File: config.mk
export PLATFORM = asap7
export DESIGN_NAME = fir_lane_sequencer_flat
export DESIGN_NICKNAME = d
export VERILOG_FILES = /design/src/rtl/fir_lane_sequencer_pkg.sv /design/src/rtl/fir_lane_sequencer_if.sv /design/src/rtl/fir_lane_sequencer_align_dly.sv /design/src/rtl/fir_lane_sequencer.sv /design/src/flat_wrapper.sv
export SDC_FILE = /design/constraint.sdc
export NUM_CORES = 1
export LEC_CHECK = 0
export BUFFER_PORTS_ARGS = -buffer_cell BUFx2_ASAP7_75t_R
export CAP_MARGIN = 20
export CORE_MARGIN = 0.75
export CORE_UTILIZATION = 54
export CORNER = WC
export DETAILED_ROUTE_END_ITERATION = 8
export PLACE_DENSITY = 0.79
export REMOVE_ABC_BUFFERS = 1
export SYNTH_ARGS = -nofsm -noshare
export SYNTH_HDL_FRONTEND = slang
export SYNTH_SLANG_ARGS = --single-unit
export TNS_END_PERCENT = 50
File: constraint.sdc
# times in ps, capacitances in fF
create_clock -name clk -period 1060 [get_ports clk]
set_clock_uncertainty 5 [all_clocks]
set_input_delay 106 -clock clk [delete_from_list [all_inputs] [get_ports clk]]
set_output_delay 106 -clock clk [all_outputs]
set_load 10 [all_outputs]
File: src/rtl/fir_lane_sequencer_pkg.sv
// Shared types, default configuration and lane-mask helper for the FIR lane sequencer.
package fir_seq_pkg;

    localparam int H_ADDR_WIDTH_DEF = 4;
    localparam int X_ADDR_WIDTH_DEF = 6;
    localparam int NUM_LANES_DEF    = 4;
    localparam int RD_LATENCY_DEF   = 1;
    localparam int MAC_LATENCY_DEF  = 4;

    localparam int X_DEPTH      = 2 ** X_ADDR_WIDTH_DEF;
    localparam int H_DEPTH      = 2 ** H_ADDR_WIDTH_DEF;
    localparam int DRAIN_CYCLES = RD_LATENCY_DEF + MAC_LATENCY_DEF;
    localparam int MAX_LANES    = 32;

    typedef enum logic [1:0] {
        IDLE,
        FETCH,
        DRAIN,
        CAPTURE
    } seq_state_e;

    // Lane j of batch b is active while its output index b*lanes+j is below n.
    function automatic logic [MAX_LANES-1:0] lane_mask_f(input int unsigned b,
                                                         input int unsigned n,
                                                         input int unsigned lanes);
        logic [MAX_LANES-1:0] m;
        m = '0;
        for (int unsigned j = 0; j < MAX_LANES; j++) begin
            m[j] = (j < lanes) && ((b * lanes + j) < n);
        end
        return m;
    endfunction

endpackage

File: src/rtl/fir_lane_sequencer_if.sv
// Job handshake and memory/MAC control bus between the sequencer and the FIR datapath.
interface fir_lane_sequencer_if
    import fir_seq_pkg::*;
#(
    parameter int H_ADDR_WIDTH = H_ADDR_WIDTH_DEF,
    parameter int X_ADDR_WIDTH = X_ADDR_WIDTH_DEF,
    parameter int NUM_LANES    = NUM_LANES_DEF
) ();

    logic                              start_i;
    logic [H_ADDR_WIDTH:0]             num_taps_i;
    logic [X_ADDR_WIDTH:0]             num_out_i;
    logic                              busy_o;
    logic                              done_o;
    logic                              cfg_err_o;
    logic                              rd_en_o;
    logic [H_ADDR_WIDTH-1:0]           h_addr_o;
    logic [NUM_LANES*X_ADDR_WIDTH-1:0] x_addr_o;
    logic [NUM_LANES-1:0]              lane_mask_o;
    logic                              mac_en_o;
    logic                              mac_first_o;
    logic                              y_valid_o;
    logic [NUM_LANES-1:0]              y_lane_mask_o;
    logic [X_ADDR_WIDTH-1:0]           batch_idx_o;

    modport master (
        input  start_i, num_taps_i, num_out_i,
        output busy_o, done_o, cfg_err_o, rd_en_o, h_addr_o, x_addr_o, lane_mask_o,
               mac_en_o, mac_first_o, y_valid_o, y_lane_mask_o, batch_idx_o
    );

    modport slave (
        output start_i, num_taps_i, num_out_i,
        input  busy_o, done_o, cfg_err_o, rd_en_o, h_addr_o, x_addr_o, lane_mask_o,
               mac_en_o, mac_first_o, y_valid_o, y_lane_mask_o, batch_idx_o
    );

endinterface

File: src/rtl/fir_lane_sequencer_align_dly.sv
// Fixed-depth shift register aligning read-side controls to the MAC input stage.
module fir_seq_align_dly #(
    parameter int WIDTH = 1,
    parameter int DEPTH = 1
) (
    input  logic             clk,
    input  logic             rst_n,
    input  logic [WIDTH-1:0] d_i,
    output logic [WIDTH-1:0] q_o
);

    logic [DEPTH-1:0][WIDTH-1:0] sr_q, sr_d;

    always_comb begin
        sr_d    = sr_q;
        sr_d[0] = d_i;
        for (int unsigned i = 1; i < DEPTH; i++) begin
            sr_d[i] = sr_q[i-1];
        end
    end

    always_ff @(posedge clk) begin
        if (rst_n) begin
            sr_q <= '0;
        end else begin
            sr_q <= sr_d;
        end
    end

    assign q_o = sr_q[DEPTH-1];

endmodule

File: src/rtl/fir_lane_sequencer.sv
// Batch sequencer for the parallel FIR lanes: tap fetch, MAC drain and per-batch capture.
module fir_lane_sequencer
    import fir_seq_pkg::*;
#(
    parameter int H_ADDR_WIDTH = H_ADDR_WIDTH_DEF,
    parameter int X_ADDR_WIDTH = X_ADDR_WIDTH_DEF,
    parameter int NUM_LANES    = NUM_LANES_DEF,
    parameter int RD_LATENCY   = RD_LATENCY_DEF,
    parameter int MAC_LATENCY  = MAC_LATENCY_DEF
) (
    input logic           clk,
    input logic           rst_n,
    fir_lane_sequencer_if.master bus
);

    localparam int HW      = H_ADDR_WIDTH;
    localparam int XW      = X_ADDR_WIDTH;
    localparam int NL      = NUM_LANES;
    localparam int XDEPTH  = 2 ** XW;
    localparam int HDEPTH  = 2 ** HW;
    localparam int DRAIN_N = RD_LATENCY + MAC_LATENCY;
    localparam int CW      = $clog2(DRAIN_N + 1);

    seq_state_e         state_q, state_d;
    logic [HW-1:0]      k_q, k_d;
    logic [XW-1:0]      b_q, b_d;
    logic [HW:0]        t_q, t_d;
    logic [XW:0]        n_q, n_d;
    logic [CW-1:0]      cnt_q, cnt_d;

    logic               busy_q, busy_d;
    logic               done_q, done_d;
    logic               cfg_err_q, cfg_err_d;
    logic               rd_en_q, rd_en_d;
    logic               first_q, first_d;
    logic [HW-1:0]      h_addr_q, h_addr_d;
    logic [NL*XW-1:0]   x_addr_q, x_addr_d;
    logic [NL-1:0]      lane_mask_q, lane_mask_d;
    logic               y_valid_q, y_valid_d;
    logic [NL-1:0]      y_mask_q, y_mask_d;
    logic [XW-1:0]      batch_q, batch_d;

    logic               cfg_ok;
    logic [NL-1:0]      mask_next;
    logic [1:0]         mac_dly;

    always_comb begin
        state_d   = state_q;
        k_d       = k_q;
        b_d       = b_q;
        t_d       = t_q;
        n_d       = n_q;
        cnt_d     = cnt_q;
        done_d    = 1'b0;
        cfg_err_d = 1'b0;

        cfg_ok = (|bus.num_taps_i) && (int'(bus.num_taps_i) <= HDEPTH) &&
                 (|bus.num_out_i) &&
                 ((int'(bus.num_out_i) + int'(bus.num_taps_i) - 1) <= XDEPTH);

        case (state_q)
            IDLE: begin
                if (bus.start_i) begin
                    if (cfg_ok) begin
                        state_d = FETCH;
                        t_d     = bus.num_taps_i;
                        n_d     = bus.num_out_i;
                        b_d     = '0;
                        k_d     = '0;
                    end else begin
                        cfg_err_d = 1'b1;
                    end
                end
            end
            FETCH: begin
                if ({1'b0, k_q} == (t_q - 1'b1)) begin
                    state_d = DRAIN;
                    cnt_d   = '0;
                end else begin
                    k_d = k_q + 1'b1;
                end
            end
            DRAIN: begin
                if (cnt_q == CW'(DRAIN_N - 1)) begin
                    state_d = CAPTURE;
                end else begin
                    cnt_d = cnt_q + 1'b1;
                end
            end
            CAPTURE: begin
                if (((int'(b_q) + 1) * NL) < int'(n_q)) begin
                    state_d = FETCH;
                    b_d     = b_q + 1'b1;
                    k_d     = '0;
                end else begin
                    state_d = IDLE;
                    done_d  = 1'b1;
                end
            end
            default: state_d = IDLE;
        endcase

        // Outputs are derived from the next-state view so they register in step with state_q.
        mask_next   = NL'(lane_mask_f(int'(b_d), int'(n_d), NL));
        busy_d      = (state_d != IDLE);
        rd_en_d     = (state_d == FETCH);
        first_d     = rd_en_d && (k_d == '0);
        h_addr_d    = rd_en_d ? k_d : '0;
        lane_mask_d = rd_en_d ? mask_next : '0;
        x_addr_d    = '0;
        for (int unsigned j = 0; j < NL; j++) begin
            if (rd_en_d && mask_next[j]) begin
                x_addr_d[j*XW +: XW] =
                    XW'(int'(b_d) * NL + int'(j) + int'(t_d) - 1 - int'(k_d));
            end
        end
        y_valid_d = (state_d == CAPTURE);
        y_mask_d  = y_valid_d ? mask_next : '0;
        batch_d   = y_valid_d ? b_d : '0;
    end

    always_ff @(posedge clk) begin
        if (rst_n) begin
            state_q     <= IDLE;
            k_q         <= '0;
            b_q         <= '0;
            t_q         <= '0;
            n_q         <= '0;
            cnt_q       <= '0;
            busy_q      <= 1'b0;
            done_q      <= 1'b0;
            cfg_err_q   <= 1'b0;
            rd_en_q     <= 1'b0;
            first_q     <= 1'b0;
            h_addr_q    <= '0;
            x_addr_q    <= '0;
            lane_mask_q <= '0;
            y_valid_q   <= 1'b0;
            y_mask_q    <= '0;
            batch_q     <= '0;
        end else begin
            state_q     <= state_d;
            k_q         <= k_d;
            b_q         <= b_d;
            t_q         <= t_d;
            n_q         <= n_d;
            cnt_q       <= cnt_d;
            busy_q      <= busy_d;
            done_q      <= done_d;
            cfg_err_q   <= cfg_err_d;
            rd_en_q     <= rd_en_d;
            first_q     <= first_d;
            h_addr_q    <= h_addr_d;
            x_addr_q    <= x_addr_d;
            lane_mask_q <= lane_mask_d;
            y_valid_q   <= y_valid_d;
            y_mask_q    <= y_mask_d;
            batch_q     <= batch_d;
        end
    end

    fir_seq_align_dly #(
        .WIDTH (2),
        .DEPTH (RD_LATENCY)
    ) u_align_dly (
        .clk   (clk),
        .rst_n (rst_n),
        .d_i   ({first_q, rd_en_q}),
        .q_o   (mac_dly)
    );

    assign bus.busy_o        = busy_q;
    assign bus.done_o        = done_q;
    assign bus.cfg_err_o     = cfg_err_q;
    assign bus.rd_en_o       = rd_en_q;
    assign bus.h_addr_o      = h_addr_q;
    assign bus.x_addr_o      = x_addr_q;
    assign bus.lane_mask_o   = lane_mask_q;
    assign bus.mac_en_o      = mac_dly[0];
    assign bus.mac_first_o   = mac_dly[1];
    assign bus.y_valid_o     = y_valid_q;
    assign bus.y_lane_mask_o = y_mask_q;
    assign bus.batch_idx_o   = batch_q;

endmodule

File: src/flat_wrapper.sv
// flat-port wrapper written by rule: the top's interface ports become plain ports
module fir_lane_sequencer_flat import fir_seq_pkg::*;
#(
    parameter int H_ADDR_WIDTH = H_ADDR_WIDTH_DEF,
    parameter int X_ADDR_WIDTH = X_ADDR_WIDTH_DEF,
    parameter int NUM_LANES    = NUM_LANES_DEF,
    parameter int RD_LATENCY   = RD_LATENCY_DEF,
    parameter int MAC_LATENCY  = MAC_LATENCY_DEF
)
  (clk, rst_n, bus_start_i, bus_num_taps_i, bus_num_out_i, bus_busy_o, bus_done_o, bus_cfg_err_o, bus_rd_en_o, bus_h_addr_o, bus_x_addr_o, bus_lane_mask_o, bus_mac_en_o, bus_mac_first_o, bus_y_valid_o, bus_y_lane_mask_o, bus_batch_idx_o);
  fir_lane_sequencer_if #(.H_ADDR_WIDTH(H_ADDR_WIDTH), .X_ADDR_WIDTH(X_ADDR_WIDTH), .NUM_LANES(NUM_LANES)) bus_i ();
  input logic clk;
  input logic rst_n;
  input wire logic [$bits(bus_i.start_i)-1:0] bus_start_i;
  input wire logic [$bits(bus_i.num_taps_i)-1:0] bus_num_taps_i;
  input wire logic [$bits(bus_i.num_out_i)-1:0] bus_num_out_i;
  output wire logic [$bits(bus_i.busy_o)-1:0] bus_busy_o;
  output wire logic [$bits(bus_i.done_o)-1:0] bus_done_o;
  output wire logic [$bits(bus_i.cfg_err_o)-1:0] bus_cfg_err_o;
  output wire logic [$bits(bus_i.rd_en_o)-1:0] bus_rd_en_o;
  output wire logic [$bits(bus_i.h_addr_o)-1:0] bus_h_addr_o;
  output wire logic [$bits(bus_i.x_addr_o)-1:0] bus_x_addr_o;
  output wire logic [$bits(bus_i.lane_mask_o)-1:0] bus_lane_mask_o;
  output wire logic [$bits(bus_i.mac_en_o)-1:0] bus_mac_en_o;
  output wire logic [$bits(bus_i.mac_first_o)-1:0] bus_mac_first_o;
  output wire logic [$bits(bus_i.y_valid_o)-1:0] bus_y_valid_o;
  output wire logic [$bits(bus_i.y_lane_mask_o)-1:0] bus_y_lane_mask_o;
  output wire logic [$bits(bus_i.batch_idx_o)-1:0] bus_batch_idx_o;
  assign bus_i.start_i = bus_start_i;
  assign bus_i.num_taps_i = bus_num_taps_i;
  assign bus_i.num_out_i = bus_num_out_i;
  assign bus_busy_o = bus_i.busy_o;
  assign bus_done_o = bus_i.done_o;
  assign bus_cfg_err_o = bus_i.cfg_err_o;
  assign bus_rd_en_o = bus_i.rd_en_o;
  assign bus_h_addr_o = bus_i.h_addr_o;
  assign bus_x_addr_o = bus_i.x_addr_o;
  assign bus_lane_mask_o = bus_i.lane_mask_o;
  assign bus_mac_en_o = bus_i.mac_en_o;
  assign bus_mac_first_o = bus_i.mac_first_o;
  assign bus_y_valid_o = bus_i.y_valid_o;
  assign bus_y_lane_mask_o = bus_i.y_lane_mask_o;
  assign bus_batch_idx_o = bus_i.batch_idx_o;
  fir_lane_sequencer #(.H_ADDR_WIDTH(H_ADDR_WIDTH), .X_ADDR_WIDTH(X_ADDR_WIDTH), .NUM_LANES(NUM_LANES), .RD_LATENCY(RD_LATENCY), .MAC_LATENCY(MAC_LATENCY)) u_core (.clk(clk), .rst_n(rst_n), .bus(bus_i));
endmodule
# Word level (Yosys, flattened, before mapping)
# Cells that the tools add are included.
[classes]
mux = 26
n_lt_le_gt_ge = 7
reduce_logical = 23
n_addsub = 25
eq_ne = 9
bitwise_logic = 9
[op_table]
columns = ["op", "count"]
rows = [
  ["$lt A32 B7 Y1", 3],
  ["$le A32 B8 Y1 const B", 1],
  ["$lt A32 B8 Y1", 1],
  ["$sub A32 B2 Y32 const B", 1],
  ["$sub A6 B2 Y6 const B", 4],
  ["$sub A6 B5 Y6", 4],
  ["$mux W7", 3],
  ["$add A6 B6 Y6", 3],
  ["$add A8 B2 Y9 const B", 2],
  ["$mux W6", 3],
  ["$mux W4", 4],
  ["$mux W5", 3],
  ["$reduce_or A2 Y1", 7],
  ["$add A6 B1 Y6 const B", 2],
  ["$add A6 B2 Y6 const B", 2],
  ["$pmux W4 S3", 1],
  ["$pmux W6 S2", 1],
  ["$add A8 B1 Y9 const B", 1],
  ["$not A1 Y1", 9],
  ["$add A7 B5 Y8", 1],
  ["$logic_and A1 B1 Y1", 8],
  ["$lt A8 B7 Y1", 1],
  ["$mux W2", 4],
  ["$pmux W2 S4", 1],
  ["22 further kinds", 29],
]
[word_totals]
input_bits = 15
ff_bits = 77
out_inout_bits = 49

# Depth between registers and ports, before layout
# Gate-level depths: netlist (run 1).
[logic_depth]
ltp_word = 12
ltp_mapped = 19
depth_no_buf = 16

# Modules after synthesis
# Synthesis (run 1) repeated with hierarchy kept, for this count alone.
[unflattened]
hier_cells = 548
hier_area_um2 = 67.403
[modules_own_cells]
columns = ["module", "area_per_inst_um2", "n_inst", "seq_area_each_um2", "cells_each"]
rows = [
  ["fir_lane_sequencer", 66.383, 1, 21.870, 541],
  ["fir_seq_align_dly", 1.021, 1, 0.583, 7],
]

# Worst setup path before layout (run 1)
# No wires, ideal clock.
[synth_path]
path_type = "input to register"
startpoint = "input bus_num_taps_i[1]"
endpoint = "register u_core.x_addr_q[4], in the netlist u_core.bus.x_addr_o[4]"
path_slack_ps = -71.7
arrival_ps = 1099.9
cell_stages = 18
t_required_ps = 1028.2
path_cell_list = "INVx1 > FAx1 > XOR2x2 > AO32x1 > OR4x2 > OR3x1 > OAI21x1 > BUFx6f > AND2x2 > AO21x1 > BUFx2 > FAx1 > INVx1 > NOR2x1 > AOI21x1 > AND3x1 > OA211x2 > BUFx6f"
[synth_via]
elab_chain_cells = 11
[synth_lines]
columns = ["item", "line_no", "rtl"]
rows = [
  ["start: declaration", "flat_wrapper.sv:15", "input wire logic [$bits(bus_i.num_taps_i)-1:0] bus_num_taps_i;"],
  ["parallel branches: the longest is 11 deep, another holds $sub A32 B2 Y32", "n/a", ""],
  ["end signal: assignment", "fir_lane_sequencer.sv:154", "x_addr_q <= x_addr_d;"],
  ["end: declaration", "fir_lane_sequencer.sv:37", "logic [NL*XW-1:0] x_addr_q, x_addr_d;"],
]
# Several ways; the timed one is not identified.
# A chain may end at the register's enable or synchronous reset.

# Worst setup path after layout (run 1)
[layout_path]
startpoint = "register u_core.b_q[1]"
endpoint = "register u_core.x_addr_q[16], in the netlist u_core.bus.x_addr_o[16]"
[layout_via]
elab_chain_cells = 9
[layout_lines]
columns = ["item", "line_no", "rtl"]
rows = [
  ["start: declaration", "fir_lane_sequencer.sv:26", "logic [XW-1:0] b_q, b_d;"],
  ["start signal: assignment", "fir_lane_sequencer.sv:126", "b_q <= '0;"],
  ["start signal: assignment", "fir_lane_sequencer.sv:144", "b_q <= b_d;"],
  ["parallel branches: the longest is 9 deep, another holds $lt A32 B8 Y1", "n/a", ""],
]
# Several ways; the timed one is not identified.

==> results of run 1 <==
report_power, final:
| group | switching [W] | internal [W] |
|---|---|---|
| Clock | 0.0000242 | 0.0000299 |
| Sequential | 0.00000140 | 0.0000711 |
| Combinational | 0.0000302 | 0.0000235 |
metrics by stage:
stage	hold WS (ps)	util (%)
2_1_floorplan	65.2	-
3_3_place_gp	68.8	58.2
3_5_place_dp	68.9	58.2
4_1_cts	27.7	59.9
5_1_grt	24.7	59.9
6_report	29.3	59.9
cell families (layout without fill, tap and decap cells):
group                      Yosys count  count (layout)  synth area share [%]
AOI/OAI and AO/OA                  138             138                  23.7
xor gates and xnor gates            27              27                  6.05
adders and majority gates           14              14                  3.24
buffers and inverters              133             182                  10.8
DFF                                 77              77                  31.0
and+or+nand+nor                    191             191                  25.1
metal layers:
layer	GRT usage [%]	wire length, microns	up-vias
M1	-	-	2004
M2	20.1	478	2610
M3	20.2	650	229
M4	1.46	102	31
M5	2.83	27	0
M6	0	0	0
M7	0	0	-
worst max-delay path: stages, from the launching register on:
cell,delay (ps)
DFFHQNx1,133
NOR2x1,52
XNOR2x2,48
AO222x2,71
AO32x1,80
OR3x1,59
AO32x1,68
FAx1,170
NOR2x1,51
NOR2x1,66
AND3x1,48
AO21x1,34
OR4x1,59
AND4x2,31
final timing paths:
path | to | startpoint | slack (ps)
worst min register to register | u_core.u_align_dly.q_o[1] | u_core.first_q | 68
worst max-delay path | u_core.bus.x_addr_o[16] | u_core.b_q[1] | 80
worst min-delay path | u_core.bus.cfg_err_o | bus_start_i | 29
worst max register to register | u_core.bus.x_addr_o[16] | u_core.b_q[1] | 80
cell usage in the layout (no fill, tap or decap), types with 10 or more instances in the layout:
cell,Yosys,layout
AND2x2,50,50
AND3x1,29,29
AO21x1,30,30
AOI21x1,15,15
BUFx2,16,71
DFFHQNx1,77,77
INVx1,96,96
NAND2x1,14,14
NOR2x1,32,32
OA211x2,24,24
OA21x2,17,17
OAI21x1,12,12
OR2x2,10,10
OR3x1,19,19
XNOR2x2,17,17
state kept, by name, indices dropped and copies added, names as in the netlist, 2 cells and up:
name                      cells
u_core.bus.lane_mask_o        4
u_core.bus.y_lane_mask_o      4
u_core.k_q                    4
u_core.t_q                    5
u_core.bus.batch_idx_o        6
u_core.b_q                    6
u_core.state_q                2
u_core.cnt_q                  3
u_core.u_align_dly.q_o        2
u_core.bus.h_addr_o           4
u_core.n_q                    7
u_core.bus.x_addr_o          24
layout make-up:
class                   instances  area [sq um]
clock buffers                  13          1.98
flip-flops and latches         77          22.5
multi-input cells             370          42.0
clock inverters                 3         0.248
repair buffers                 70          5.10
fillers                       666          52.6
inverters                      96          4.20
well taps                      84          2.45
==> flow_metrics.tcl, run 1 <==
set metrics [dict create \
    fp.dieW_microns 13.1 \
    finalHoldViolCount 0 \
    netlist_area_sq_um 72.3 \
    yosysSeqAreaShare_pct 31.0 \
    crit_fanout 9 \
    async_flop_share_pct 0 \
    total_power_w 0.000181 \
    synthFlopType "DFFHQNx1" \
    die_area_sq_um 171 \
    clk_latency_ps 93 \
    maxSlewHeadroom_pct 26.7 \
    yosys.area.top_type "DFFHQNx1" \
    vias 4874 \
    final_cell_area_sq_um 78.5 \
    synth_most_common_cell "INVx1" \
    reg2reg_depth 13 \
    layout_setup_ws_ps 79.7 \
    path_clk_slew_ps 38 \
    die_y_microns 13.1 \
    powerDensity_mw_per_mm2 2310 \
    outcome "complete, no violations" \
    cts_setup_buffers 0 \
    cts_tree "done" \
    rsz0062_at_grt "false" \
    peakVddDrop_uv 1260 \
    hold_path_class "in2reg" \
    nets 646 \
    cts_made_buffers 9 \
    clockBufferDepth 2 \
    min_path_cells 2 \
    synthDistinctLibCells 49 \
    grt_usage_pct 9.26 \
    layoutNonFillerInstCount 713 \
    routed_wl_mm 1.26 \
    cts_hold_buf 0 \
    post_cts_resized 0 \
    io_buffers 63 \
    h-tree-depth 3 \
    cp_data_arrival_time_ps 1065 \
    grt_pass1_wl_mm 2.03 \
    p_leak_nw 1020 \
    gp_congestion 0.557 \
    worst_slew_pin_slew_ps 235 \
    finalCritPeriodShare_pct 92.5 \
    drive_gt1_share_pct 39.6 \
    wl_per_cell_microns 1.77 \
    routed_via_density 6.84 \
    grt_pass1_vias 4542 \
    yosys_register_bits 77 \
    maxCapViolCount 0 \
    overflow 0 \
    synth_warnings 1 \
    synth_common_cells "96 x INVx1, 77 x DFFHQNx1, 50 x AND2x2, 32 x NOR2x1, 30 x AO21x1" \
    diodes 0 \
    coreArea_sq_um 131 \
    dpl_worst_slack_ps 8.49 \
    worstPathRequired_ps 1145 \
    drt_iter0_markers 114 \
    setup_viol_count_final 0 \
    firstDrtPassIters 3 \
    synth.area.top_cells "DFFHQNx1 31%, AND2x2 6.0%, INVx1 5.8%" \
    hpwl_mm 1.01 \
    clock-sinks 77 \
    cts_root_buffer "BUFx4" \
    synthCells 580 \
    end_kind "flop" \
    tns_ps 0 \
    criticalPathCategory "reg2reg" \
    synth_top_cell_area_share_pct 31.0 \
    initial_core_util_pct 55.2 \
    drc_errors 0 \
    ant_nets 0 \
    slew_viol_final 0 \
    post_dp_cell_area_sq_um 76.3 \
    min_period_ps 980 \
    fmax_mhz 1020 \
    rows 42 \
    cp-start-kind "flop" \
    dp.cells 697 \
    avgSynthCellArea_sq_um 0.125 \
    synthToLayoutAreaGrowth_pct 8.48 \
    ios 64 \
    grt_max_degree 22 \
]
Note: power is estimated with default switching activity, not from simulation.
==> run 2: changes to the inputs <==
CORE_MARGIN = 1   (was 0.75)
==> flow_metrics.tcl, run 2 (synthesis gave the netlist of run 1 again) <==
set metrics [dict create \
    routed_via_density 6.82 \
    h-tree-depth 3 \
    wl_per_cell_microns 1.82 \
    layout_setup_ws_ps 74.9 \
    criticalPathCategory "reg2reg" \
    p_leak_nw 1020 \
    power.internal_w 0.000124 \
    die_area_sq_um 184 \
    hpwl_mm 1.02 \
    switchingPower_w 0.0000544 \
    mostFrequentLayoutCells "96 x INVx1, 77 x DFFHQNx1, 71 x BUFx2" \
    final_cell_area_sq_um 78.4 \
    cp-start-kind "flop" \
    clock-sinks 77 \
    worst_slew_pin_slew_ps 233 \
    coreArea_sq_um 130 \
    cts_hold_buf 0 \
    whs_ps 31.5 \
    grt_max_degree 22 \
    grt_pass1_vias 4555 \
    overflow 0 \
    startpoint "u_core.b_q[0]" \
    post_dp_cell_area_sq_um 76.3 \
    cpPeakStageDelay_ps 162 \
    diodes 0 \
    post_cts_resized 0 \
    end_kind "flop" \
    ios 64 \
    nets 646 \
    firstDrtPassIters 4 \
    dpl_worst_slack_ps 12.7 \
    cts_made_buffers 9 \
    drt_iter0_markers 116 \
    initial_core_util_pct 55.5 \
    pwr-share-clk_pct 29.1 \
    worstPathRequired_ps 1145 \
    clockBufferDepth 2 \
    drc_errors 0 \
    drive_gt1_share_pct 39.5 \
    setup_viol_count_final 0 \
    layout_commonest_cell "INVx1" \
    fp.dieW_microns 13.6 \
    min-delay-start "bus_start_i" \
    fmax_mhz 1020 \
    min_period_ps 985 \
    synthToLayoutAreaGrowth_pct 8.32 \
    maxSlewHeadroom_pct 27.1 \
    hold_path_class "in2reg" \
    crit_fanout 9 \
    ant_nets 0 \
    path_cells "NOR3x1 > AO32x1 > AOI221x1 > AOI211x1 > AO21x1 > OAI22x1 > INVx1 > FAx1 > NOR2x1 > NOR2x1 > AND3x1 > AO21x1 > OR4x1 > AND4x2" \
    cts_setup_buffers 0 \
    die_y_microns 13.6 \
    swShare_pct 30.3 \
    largest_register_ffs 24 \
    slowest_stage "FAx1" \
    slew_viol_final 0 \
    grt_usage_pct 8.78 \
    outcome "complete, no violations" \
    rsz0062_at_grt "false" \
    grt_pass1_wl_mm 2.09 \
    path_delay_family "compound AO/OA/AOI/OAI gates" \
    sequentialPowerShare_pct 40.5 \
    gp_congestion 0.562 \
    routed_wl_mm 1.30 \
    rows 42 \
    maxCapViolCount 0 \
    vias 4854 \
    finalCritPeriodShare_pct 92.9 \
    peakVddDrop_uv 850 \
    cts_tree "done" \
    cts_root_buffer "BUFx4" \
    cp_data_arrival_time_ps 1070 \
    finalHoldViolCount 0 \
    powerDensity_mw_per_mm2 2290 \
    path_clk_slew_ps 38 \
    critPathBufInv 1 \
    io_buffers 63 \
    clk_latency_ps 94 \
    r2r-start "u_core.b_q[0]" \
    p_comb_share_pct 30.4 \
]
## run 2: changes by cell type in the layout (fill, tap and decap cells not counted)
cell,previous run,this run
BUFx10,0,3
BUFx24,2,1
INVx3,2,1
INVx5,1,0
BUFx4f,1,0
## run 2: worst paths after layout
check / endpoint / slack, ps / cells after the start
setup reg to reg: u_core.bus.x_addr_o[16] / 75 / 14
hold / removal: u_core.bus.cfg_err_o / 31 / 2
hold reg to reg: u_core.u_align_dly.q_o[0] / 66 / 1
setup / recovery: u_core.bus.x_addr_o[16] / 75 / 14
## run 2: worst register-to-register path, stage delays in order, from the launching register on
cell and delay, ps:
DFFHQNx1 129, NOR3x1 66, AO32x1 69, AOI221x1 44
AOI211x1 74, AO21x1 52, OAI22x1 57, INVx1 39
FAx1 162, NOR2x1 50, NOR2x1 65, AND3x1 48
AO21x1 34, OR4x1 58, AND4x2 30
## run 2: stage by stage
step | power [W] | setup TNS [ps] | cells | util [%]
6_report | 0.000180 | 0 | 712 | 60.1
2_1_floorplan | 0.000122 | -591 | 543 | -
3_5_place_dp | 0.000130 | 0 | 697 | 58.5
3_3_place_gp | 0.000129 | 0 | 697 | 58.5
4_1_cts | 0.000180 | 0 | 712 | 60.1
5_1_grt | 0.000185 | 0 | 712 | 60.1
## run 2: cell type report
type,count,area (sq um)
Tap cell,84,2.45
Sequential cell,77,22.5
Multi-Input combinational cell,370,42.0
Fill cell,651,52.1
Inverter,96,4.20
Timing Repair Buffer,70,5.10
Clock buffer,14,2.04
Clock inverter,1,0.0729
## run 2: power groups by stage
stage	clock (W)	combinational [W]	sequential, W
after floorplan	0	0.0000463	0.0000753
after global placement	0	0.0000540	0.0000755
after detailed placement	0	0.0000546	0.0000755
after CTS	0.0000525	0.0000547	0.0000728
after global routing	0.0000548	0.0000570	0.0000728
final	0.0000524	0.0000546	0.0000728
## run 2: layer usage
metal | GRT usage (%) | wire length [microns] | up-vias
M1 | - | - | 1999
M2 | 18.8 | 467 | 2567
M3 | 18.8 | 671 | 256
M4 | 2.59 | 127 | 32
M5 | 2.37 | 27 | 0
M6 | 0 | 0 | 0
M7 | 0 | 0 | -
==> run 3: changes to the inputs <==
CORE_UTILIZATION = 30   (was 54)
MAX_ROUTING_LAYER = M5   (was default)
PLACE_DENSITY = default   (was 0.79)
==> flow_metrics.tcl, run 3 (synthesis gave the netlist of run 1 again) <==
set metrics [dict create \
    total_power_w 0.000185 \
    ios 64 \
    firstDrtPassIters 4 \
    path_delay_family "simple AND/OR/NAND/NOR gates" \
    cts_setup_buffers 0 \
    clk_latency_ps 96 \
    routed_wl_mm 1.38 \
    finalCritPeriodShare_pct 92.6 \
    crit_fanout 9 \
    clock-sinks 77 \
    die_area_sq_um 307 \
    die_y_microns 17.5 \
    synthToLayoutAreaGrowth_pct 9.90 \
    drive_gt1_share_pct 39.6 \
    h-tree-depth 3 \
    dpl_worst_slack_ps 4.50 \
    worstPathRequired_ps 1148 \
    powerDensity_mw_per_mm2 2320 \
    r2r_setup_slack_ps 78 \
    setup_viol_count_final 0 \
    outcome "complete, no violations" \
    grt_usage_pct 7.17 \
    cts_tree "done" \
    layoutNonFillerInstCount 743 \
    clockBufferDepth 2 \
    grt_max_degree 21 \
    post_dp_cell_area_sq_um 77.1 \
    path_clk_slew_ps 39 \
    rsz0062_at_grt "false" \
    coreArea_sq_um 239 \
    cp-start-kind "flop" \
    final_cell_area_sq_um 79.5 \
    dp.cells 727 \
    end_kind "flop" \
    diodes 0 \
    nets 646 \
    io_buffers 63 \
    post_cts_resized 0 \
    maxSlewHeadroom_pct 40.8 \
    ant_nets 0 \
    criticalPathCategory "reg2reg" \
    drc_errors 0 \
    rows 57 \
    sequentialPowerShare_pct 39.4 \
    min_period_ps 982 \
    overflow 0 \
    cts_hold_buf 0 \
    maxCapViolCount 0 \
    pwr-share-clk_pct 30.9 \
    path_cells "INVx1 > AO22x1 > AO222x2 > AO32x1 > OR3x1 > AO32x1 > FAx1 > NOR2x1 > NOR2x1 > AND3x1 > AO21x1 > OR4x1 > AND4x2" \
    cts_made_buffers 9 \
    p_comb_share_pct 29.7 \
    switchingPower_w 0.0000562 \
    hold_path_class "in2reg" \
    largest_register_ffs 24 \
    power.internal_w 0.000127 \
    fmax_mhz 1020 \
    grt_pass1_wl_mm 2.18 \
    cpPeakStageDelay_ps 168 \
    cp_data_arrival_time_ps 1070 \
    slowest_stage "FAx1" \
    wl_per_cell_microns 1.85 \
    layout_commonest_cell "INVx1" \
    vias 4830 \
    grt_pass1_vias 4396 \
    hpwl_mm 1.10 \
    slew_viol_final 0 \
    peakVddDrop_uv 916 \
    p_leak_nw 1030 \
    routed_via_density 6.50 \
    cts_root_buffer "BUFx4" \
    fin_util_pct 33.3 \
    mostFrequentLayoutCells "96 x INVx1, 77 x DFFHQNx1, 71 x BUFx2" \
    initial_core_util_pct 30.3 \
    swShare_pct 30.5 \
    layout_setup_ws_ps 78.1 \
    worst_slew_pin_slew_ps 189 \
    drt_iter0_markers 139 \
    finalHoldViolCount 0 \
    critPathBufInv 1 \
    gp_congestion 0.612 \
    fp.dieW_microns 17.5 \
]
-- run 3: changes by cell type in the layout (fill, tap and decap cells not counted), sizes merged --
cell	change
INV	+1
-- run 3: path summary, 6_finish.rpt --
kind                   from                   endpoint  depth (start not counted)
max           u_core.b_q[0]    u_core.bus.x_addr_o[16]                         13
min             bus_start_i       u_core.bus.cfg_err_o                          2
max reg2reg   u_core.b_q[0]    u_core.bus.x_addr_o[16]                         13
min reg2reg  u_core.first_q  u_core.u_align_dly.q_o[1]                          1
-- run 3: final cells by class --
cell class / instances / area, sq um
Fill cell: 1136 / 159
Multi-Input combinational cell: 370 / 42.0
Sequential cell: 77 / 22.5
Timing Repair Buffer: 70 / 5.10
Inverter: 96 / 4.20
Tap cell: 114 / 3.32
Clock buffer: 14 / 2.19
Clock inverter: 2 / 0.190
-- run 3: per-layer routing --
| layer | vias to the layer above | GRT usage, % | wire length (microns) |
|---|---|---|---|
| M5 | 0 | 1.35 | 31 |
| M2 | 2575 | 13.4 | 605 |
| M6 | 0 | - | 0 |
| M1 | 2003 | - | - |
| M4 | 32 | 1.59 | 98 |
| M7 | - | - | 0 |
| M3 | 220 | 10.5 | 641 |
-- run 3: power groups by stage --
stage | Combinational, W | Sequential [W] | Clock [W]
5_1_grt | 0.0000576 | 0.0000728 | 0.0000600
3_3_place_gp | 0.0000549 | 0.0000756 | 0
3_5_place_dp | 0.0000549 | 0.0000756 | 0
2_1_floorplan | 0.0000463 | 0.0000753 | 0
4_1_cts | 0.0000550 | 0.0000727 | 0.0000578
6_report | 0.0000548 | 0.0000727 | 0.0000571
-- run 3: metrics by stage --
stage	setup TNS, ps	hold WS [ps]
3_3_place_gp	0	67.4
6_report	0	26.0
4_1_cts	0	25.1
2_1_floorplan	-591	65.2
5_1_grt	0	20.8
3_5_place_dp	0	67.7
